### config.mk
export PLATFORM = asap7
export DESIGN_NAME = ibuf
export DESIGN_NICKNAME = d
export VERILOG_FILES = /design/src/rtl/ibuf.sv
export SDC_FILE = /design/constraint.sdc
export NUM_CORES = 1
export LEC_CHECK = 0
export ABC_CLOCK_PERIOD_IN_PS = 210
export BUFFER_PORTS_ARGS = -buffer_cell BUFx2_ASAP7_75t_R
export CORE_MARGIN = 1
export CORE_UTILIZATION = 55
export CORNER = BC
export DETAILED_ROUTE_END_ITERATION = 16
export GPL_ROUTABILITY_DRIVEN = 0
export GPL_TIMING_DRIVEN = 0
export PLACE_DENSITY_LB_ADDON = 0.12
export SYNTH_ARGS = -nofsm -noshare
export SYNTH_HDL_FRONTEND = slang
export SYNTH_SLANG_ARGS = --single-unit
export TNS_END_PERCENT = 30
### constraint.sdc
# times in ps, capacitances in fF
create_clock -name osc -period 210 [get_ports osc]
set_clock_uncertainty 10 [all_clocks]
set_input_delay 21 -clock osc [delete_from_list [all_inputs] [get_ports osc]]
set_output_delay 21 -clock osc [all_outputs]
set_load 5 [all_outputs]
### src/rtl/ibuf.sv
// rtl/ibuf.sv - pad input buffer with pass-through, synchroniser, glitch filter and edge pulses
module ibuf #(
  parameter int WIDTH       = 1,
  parameter int SYNC_STAGES = 2,
  parameter int FILTER_LEN  = 3
) (
  input  logic             osc,
  input  logic             rst,
  input  logic [WIDTH-1:0] I,
  output logic [WIDTH-1:0] O,
  output logic [WIDTH-1:0] O_sync,
  output logic [WIDTH-1:0] O_filt,
  output logic [WIDTH-1:0] rise,
  output logic [WIDTH-1:0] fall
);

  localparam logic [7:0] CNT_LAST = 8'(FILTER_LEN - 1);

  assign O = I;

  for (genvar b = 0; b < WIDTH; b++) begin : g_bit
    logic [SYNC_STAGES-1:0] chain;
    logic [7:0]             cnt;
    logic                   filt_q;
    logic                   rise_q;
    logic                   fall_q;
    logic                   sync_bit;

    assign sync_bit = chain[SYNC_STAGES-1];

    always_ff @(posedge osc or posedge rst) begin
      if (rst) begin
        chain <= '0;
      end else begin
        chain <= {chain[SYNC_STAGES-2:0], I[b]};
      end
    end

    // Edge pulses are registered alongside the filtered level so they line up with its change.
    always_ff @(posedge osc or posedge rst) begin
      if (rst) begin
        cnt    <= 8'd0;
        filt_q <= 1'b0;
        rise_q <= 1'b0;
        fall_q <= 1'b0;
      end else begin
        rise_q <= 1'b0;
        fall_q <= 1'b0;
        if (sync_bit == filt_q) begin
          cnt <= 8'd0;
        end else if (cnt == CNT_LAST) begin
          cnt    <= 8'd0;
          filt_q <= sync_bit;
          rise_q <= sync_bit;
          fall_q <= ~sync_bit;
        end else begin
          cnt <= cnt + 8'd1;
        end
      end
    end

    assign O_sync[b] = sync_bit;
    assign O_filt[b] = filt_q;
    assign rise[b]   = rise_q;
    assign fall[b]   = fall_q;
  end

endmodule

Word level (Yosys, flattened, before mapping)
Cells that the tools add are included.

ROM bits: 0. Bits in latches: 0. RAM bits: 0. Input bits: 3. Memories kept: 0. Register bits: 13.

Bitwise gates (word level): 2. Reductions and logical operators: 1. Div/mod/pow operators: 0. Add/sub/neg operators: 1. Magnitude comparators: 0. Multiplexer cells: 6. Multipliers: 0. Equality and inequality tests: 2. Shifts and indexed selects: 0.

Operators by type and width (number): 8-bit 2-to-1 mux (2); 8-bit by 1-bit adder with 8-bit output (second input constant) (1); 8-bit by 2-bit == test with 1-bit output (second input constant) (1); 1-bit 2-to-1 mux (4); 1-bit NOT (2); 2-bit AND reduction (1); 1-bit == test (1).

Longest topological paths before layout
Gate-level depths: netlist of run 1.

Depth after elaboration: 3. Depth in mapped cells: 4.

Worst setup path before layout of run 1
Ideal clock, no wire load.

Path type: reg-to-reg. Start: reg g_bit[0].cnt[1]. End: reg g_bit[0].cnt[5]. Data required time: 185.4 ps. Library setup time: 14.6 ps. Stages on the path, launching flop included: 4. Slack: 47.6 ps. Data arrival time: 137.7 ps. Buffers on the path: 0. Clock period less this slack: 162.4 ps. Cells stage by stage: DFFASRHQNx1 > OR5x1 > XOR2x2 > AND2x2.

Longest elaborated chain between the ends: 3. Elaborated cells between the ends (all ways): 4.

Ends and longest elaborated chain: from (decl) (RTL line 23) `logic [7:0] cnt;`; from (signal assigned) (RTL line 57) `cnt <= cnt + 8'd1;`; 8-bit by 1-bit adder with 8-bit output or 8-bit by 2-bit == test with 1-bit output (tied branches) (RTL line 57, 51); 8-bit 2-to-1 mux (*) (RTL line 51) `end else if (cnt == CNT_LAST) begin`; 8-bit 2-to-1 mux (*) (RTL line 49) `if (sync_bit == filt_q) begin`.

Mark *: on every way between the ends. The rest lies on a longest branch, timed or not. A chain may end at the register's enable or synchronous reset.

Worst setup path after layout of run 1
Same ends and word-level chain as after synthesis.

==> results.py, run 1 <==
metrics = {
    "layout": {
        "drive_gt1_frac": 0.280,
        "final_area_um2": 11.2,
        "mostFrequentLayoutCell": "BUFx2",
        "final_cell_mix": "15 x BUFx2, 13 x DFFASRHQNx1, 13 x TIEHIx1",
        "nets": 86,
        "diodes": 0,
        "area_delta_synth_final_pct": 26.7,
    },
    "timing": {
        "tightest_slew_ps": 77.3,
        "hold_ws_ps": 3.02,
        "finalHoldViolCount": 0,
        "post-route-period-util": 0.816,
        "grt_setup_unrepaired": "false",
        "period_minus_slack_ps": 171,
        "fmax_ghz": 5.84,
        "finalSetupViolCount": 0,
        "slew_violations": 0,
        "maxSlewHeadroom": 0.759,
        "fin_setup_tns_ps": 0,
    },
    "floorplanning": {
        "fp.dieArea_um2": 36.1,
        "pin_count": 8,
        "die_x_um": 6.01,
        "rows": 14,
        "core_um2": 14.9,
        "start_util": 0.594,
        "die_y_um": 6.01,
    },
    "global_route": {
        "grt_pass1_wl_um": 231,
        "overflow": 0,
        "globalRoutem4Util": 0.0253,
        "m3_usage": 0.106,
        "track_usage": 0.0523,
        "gr-usage-m2": 0.106,
        "grt_max_degree": 14,
        "top_usage_layer": "M2",
        "grt_pass1_vias": 581,
    },
    "drt": {
        "route.vias.total": 603,
        "avgViaCountPerCell": 5.48,
        "final_antenna_net_count": 0,
        "remaining_drc_errors": 0,
        "first_pass_iters": 2,
        "wl_per_cell_um": 1.28,
        "drt_iter0_drc": 8,
        "wl_um": 141,
    },
    "yosys": {
        "syn_area_um2": 8.85,
        "ys_types": 17,
        "synth-seq-cells": 13,
        "synth_area_per_cell_um2": 0.158,
        "synth_xor_area_frac": 0.0544,
        "synth_compound_area_frac": 0.0659,
        "synth_comb_area_leader": "simple AND/OR/NAND/NOR gates",
        "synth-simple-area-share": 0.254,
        "synth_fa_ha_area_frac": 0,
        "ys_warn_count": 1,
        "netlist_instances": 56,
        "ys_seq_area_frac": 0.557,
    },
    "pwr": {
        "internal-power_w": 0.000157,
        "pwr-share-clk": 0.215,
        "leakage_nw": 4.71,
        "combinationalPowerShare": 0.390,
        "power_density_nw_per_um2": 22800,
        "ir_drop_v": 0.00716,
        "seqPwrFrac": 0.395,
        "switchingPower_w": 0.0000994,
        "power_w": 0.000256,
        "swShare": 0.388,
    },
    "critical_path": {
        "worstPathArrival_ps": 179,
        "cp_max_fo": 7,
        "end_kind": "register",
        "path_class": "reg -> reg",
        "crit_start": "g_bit[0].cnt[1]",
        "r2r_start": "g_bit[0].cnt[1]",
        "required_ps": 218,
        "start_kind": "register",
    },
    "cts": {
        "clkTransAtPathRegs_ps": 17,
        "root_buffer": "BUFx2",
        "cts_setup_buffers": 0,
        "clkSinkCount": 13,
        "cts_max_level": 1,
        "cts_tree": "done",
        "numCtsBuffers": 3,
        "worstSkewPairLatency_ps": 30,
        "clock_path_buffers": 2,
    },
    "placed_design": {
        "port_buffers": 7,
        "place_area_um2": 10.7,
        "dpl.hpwl_um": 103,
    },
    "worst_hold_path": {
        "min_from": "I",
        "min_path_type": "in -> reg",
    },
    "flow_run": {
        "max_cap_viol_count": 0,
    },
    "run_status": {
        "status": "completed",
    },
}
-- metal layers --
metal	share of wire	routed length, µm
M5	0.028	4
M4	0.11	15
M6	0	0
M7	0	0
M2	0.35	49
M3	0.51	72
-- cell usage after synthesis (all sizes together) --
cell       count  area [µm²]
AND2           2       0.175
AND3           8       0.700
AND4           2       0.204
AND5           1       0.117
AOI21          1       0.117
BUF            2       0.219
DFFASRHQN     13        4.93
INV            8       0.350
NAND2          5       0.437
OA211          1       0.117
OAI21          3       0.350
OR3            3       0.262
OR4            1       0.117
OR5            2       0.233
TIEHI          1      0.0437
XOR2           3       0.481
-- cell families (layout without fill, tap and decap cells) --
family | Yosys count | after routing
simple gates | 24 | 24
other cells | 1 | 13
flops | 13 | 13
buf+inv | 10 | 24
xor+xnor | 3 | 3
compound gates | 5 | 5
-- layout make-up --
| type | instances | area [µm²] |
|---|---|---|
| tie | 13 | 0.569 |
| multi-input combinational | 32 | 3.31 |
| buffer | 2 | 0.219 |
| sequential | 13 | 4.93 |
| clock buffer | 4 | 0.292 |
| fill | 88 | 3.69 |
| inverter | 8 | 0.350 |
| tap | 28 | 0.816 |
| timing repair buffer | 10 | 0.729 |
-- sequential cells by signal, summed over array words and instances (netlist names) --
name,count
fall,1
rise,1
O_filt,1
g_bit.chain,2
g_bit.cnt,8
-- worst paths after layout --
check / end / slack (ps) / depth (start not counted)
worst min register to register: g_bit[0].chain[1] / 21 / 1
worst max-delay path: g_bit[0].cnt[5] / 39 / 3
min in group asynchronous: g_bit[0].cnt[0] / 7 / 3
worst max register to register: g_bit[0].cnt[5] / 39 / 3
max in group asynchronous: g_bit[0].cnt[2] / 168 / 3
worst min-delay path: g_bit[0].chain[0] / 3 / 3
-- repair_timing --
action,4_1_cts,5_1_grt
hold buffers,3,0
endpoints found under the hold margin,14,0
gates resized for setup,0,0
-- worst max-delay path, cell delays in order, from the launching register on --
cell	delay, ps
DFFASRHQNx1	61
OR5x1	46
XOR2x2	28
AND2x2	14
-- power by group through the flow --
| stage | combinational [W] | sequential [W] | clock, W |
|---|---|---|---|
| finish | 0.000100 | 0.000101 | 0.0000551 |
| floorplan | 0.0000841 | 0.000101 | 0 |
| CTS | 0.0000997 | 0.000101 | 0.0000556 |
| detailed placement | 0.0000980 | 0.000103 | 0 |
| global route | 0.000104 | 0.000102 | 0.0000585 |
| global placement | 0.0000965 | 0.000102 | 0 |
-- stage by stage --
step,util,cells,setup slack (ps)
2_1_floorplan,-,68,47.6
3_3_place_gp,0.718,103,43.1
3_5_place_dp,0.718,103,42.1
4_1_cts,0.752,110,39.4
5_1_grt,0.752,110,36.3
6_report,0.752,110,38.7
No activity file was read; power rests on OpenSTA's default activity.
==> run 2: changes to the inputs <==
- ABC_CLOCK_PERIOD_IN_PS: 210 -> 175
- clock period: 210 -> 175 ps (I/O delays scaled with it)
==> run 2 against run 1 <==
  * Sequential share of layout area shrank 0.28 points
  * Highest routed layer unchanged
  * Core utilization up 0.49 points
  * Critical path type unchanged
  * Cell count is 0.91% higher
  * Wire length is the same
  * Largest cell class unchanged
  * Die area unchanged
  * Count of clock-buffer cells in the layout unchanged
  * Global-route usage about the same
  * Register-to-register slack worse by 35 ps
==> results.py, run 2 (same netlist as run 1, synthesis figures left out) <==
metrics = {
    "run_status": {
        "status": "completed",
    },
    "layout": {
        "mostFrequentLayoutCell": "BUFx2",
        "area_delta_synth_final_pct": 27.5,
        "final_area_um2": 11.3,
        "fillers": 88,
        "diodes": 0,
        "largest_reg_flops": 8,
        "reg_top3": "g_bit.cnt (8), g_bit.chain (2)",
        "final_cell_count_no_fill": 111,
        "largest_register": "g_bit.cnt",
        "final_cell_mix": "16 x BUFx2, 13 x DFFASRHQNx1, 13 x TIEHIx1",
        "drive_gt1_frac": 0.289,
        "nets": 87,
    },
    "pwr": {
        "ir_drop_v": 0.00858,
        "power_density_nw_per_um2": 27200,
        "power_w": 0.000307,
        "leakage_nw": 4.75,
    },
    "timing": {
        "fmax_ghz": 5.83,
        "post-route-period-util": 0.979,
        "maxSlewHeadroom": 0.758,
        "finalSetupViolCount": 0,
        "period_minus_slack_ps": 171,
        "fin_setup_tns_ps": 0,
        "hold_ws_ps": 3.75,
        "tightest_slew_ps": 77.3,
        "finalHoldViolCount": 0,
        "slew_violations": 0,
        "grt_setup_unrepaired": "false",
    },
    "cts": {
        "clock_path_buffers": 2,
        "cts_max_level": 1,
        "clkTransAtPathRegs_ps": 17,
        "clkSinkCount": 13,
        "worstSkewPairLatency_ps": 31,
        "cts_resized": 0,
        "cts_tree": "done",
        "numCtsBuffers": 3,
        "root_buffer": "BUFx2",
    },
    "drt": {
        "highest_layer": "M5",
        "wl_m2_um": 50,
        "final_antenna_net_count": 0,
        "remaining_drc_errors": 0,
        "wl_per_cell_um": 1.27,
        "route.vias.total": 604,
        "wl_m4_um": 15,
        "m3WireLength_um": 71,
        "drt_iter0_drc": 7,
        "avgViaCountPerCell": 5.44,
        "wl_um": 141,
        "first_pass_iters": 2,
    },
    "critical_path": {
        "cp_max_fo": 7,
        "path_class": "reg -> reg",
        "worstPathArrival_ps": 179,
        "required_ps": 183,
        "end_kind": "register",
        "start_kind": "register",
    },
    "floorplanning": {
        "rows": 14,
        "start_util": 0.594,
        "core_um2": 14.9,
        "die_x_um": 6.01,
        "fp.dieArea_um2": 36.1,
        "die_y_um": 6.01,
        "pin_count": 8,
    },
    "placed_design": {
        "dpl.cell_count": 103,
        "port_buffers": 7,
        "place_area_um2": 10.7,
        "dpl.hpwl_um": 103,
    },
    "flow_run": {
        "max_cap_viol_count": 0,
    },
    "global_route": {
        "track_usage": 0.0527,
        "grt_pass1_wl_um": 233,
        "grt_pass1_vias": 587,
        "grt_max_degree": 14,
        "overflow": 0,
    },
    "worst_hold_path": {
        "min_path_type": "in -> async",
    },
}
[run 2: cell types whose count changed in the layout (fill, tap and decap cells not counted), sizes merged]
cell,before,now
BUF,16,17
[run 2: report_power, final]
part	switching (W)	internal, W
registers	0.0000206	0.000101
clock network	0.0000358	0.0000304
logic	0.0000625	0.0000575
total	0.000119	0.000188
[run 2: area by class of cell]
type                       instances  area [µm²]  share of cell area
clock buffer                       4       0.292              0.0258
buffer                             2       0.219              0.0194
tie                               13       0.569              0.0504
sequential                        13        4.93               0.437
timing repair buffer              11       0.802              0.0711
inverter                           8       0.350              0.0310
multi-input combinational         32        3.31               0.293
tap                               28       0.816              0.0724
[run 2: routing by layer]
| metal | vias up | track usage |
|---|---|---|
| M7 | - | 0 |
| M6 | 0 | 0 |
| M5 | 0 | 0.0186 |
| M4 | 10 | 0.0253 |
| M3 | 40 | 0.108 |
| M2 | 325 | 0.106 |
| M1 | 229 | - |
[run 2: path summary, 6_finish.rpt]
| kind | from | end | slack, ps | cells past startpoint |
|---|---|---|---|---|
| min in group osc | I | g_bit[0].chain[0] | 11 | 4 |
| worst max register to register | g_bit[0].cnt[1] | g_bit[0].cnt[5] | 4 | 3 |
| worst max-delay path | g_bit[0].cnt[1] | g_bit[0].cnt[5] | 4 | 3 |
| worst min-delay path | rst | g_bit[0].cnt[0] | 4 | 3 |
| worst min register to register | g_bit[0].chain[0] | g_bit[0].chain[1] | 21 | 1 |
| max in group asynchronous | rst | g_bit[0].cnt[2] | 136 | 3 |
[run 2: metrics by stage]
step	setup WS, ps	utilization
detailed placement	7.12	0.718
finish	3.61	0.757
global route	1.31	0.757
floorplan	12.6	-
global placement	8.06	0.718
CTS	4.40	0.757
[run 2: what timing repair did]
action	4_1_cts	5_1_grt
setup buffers	0	0
endpoints found under the hold margin	14	0
hold buffers	4	0
[run 2: critical path, stage by stage (launching register included)]
cell and delay (ps):
DFFASRHQNx1 61, OR5x1 46, XOR2x2 28, AND2x2 14
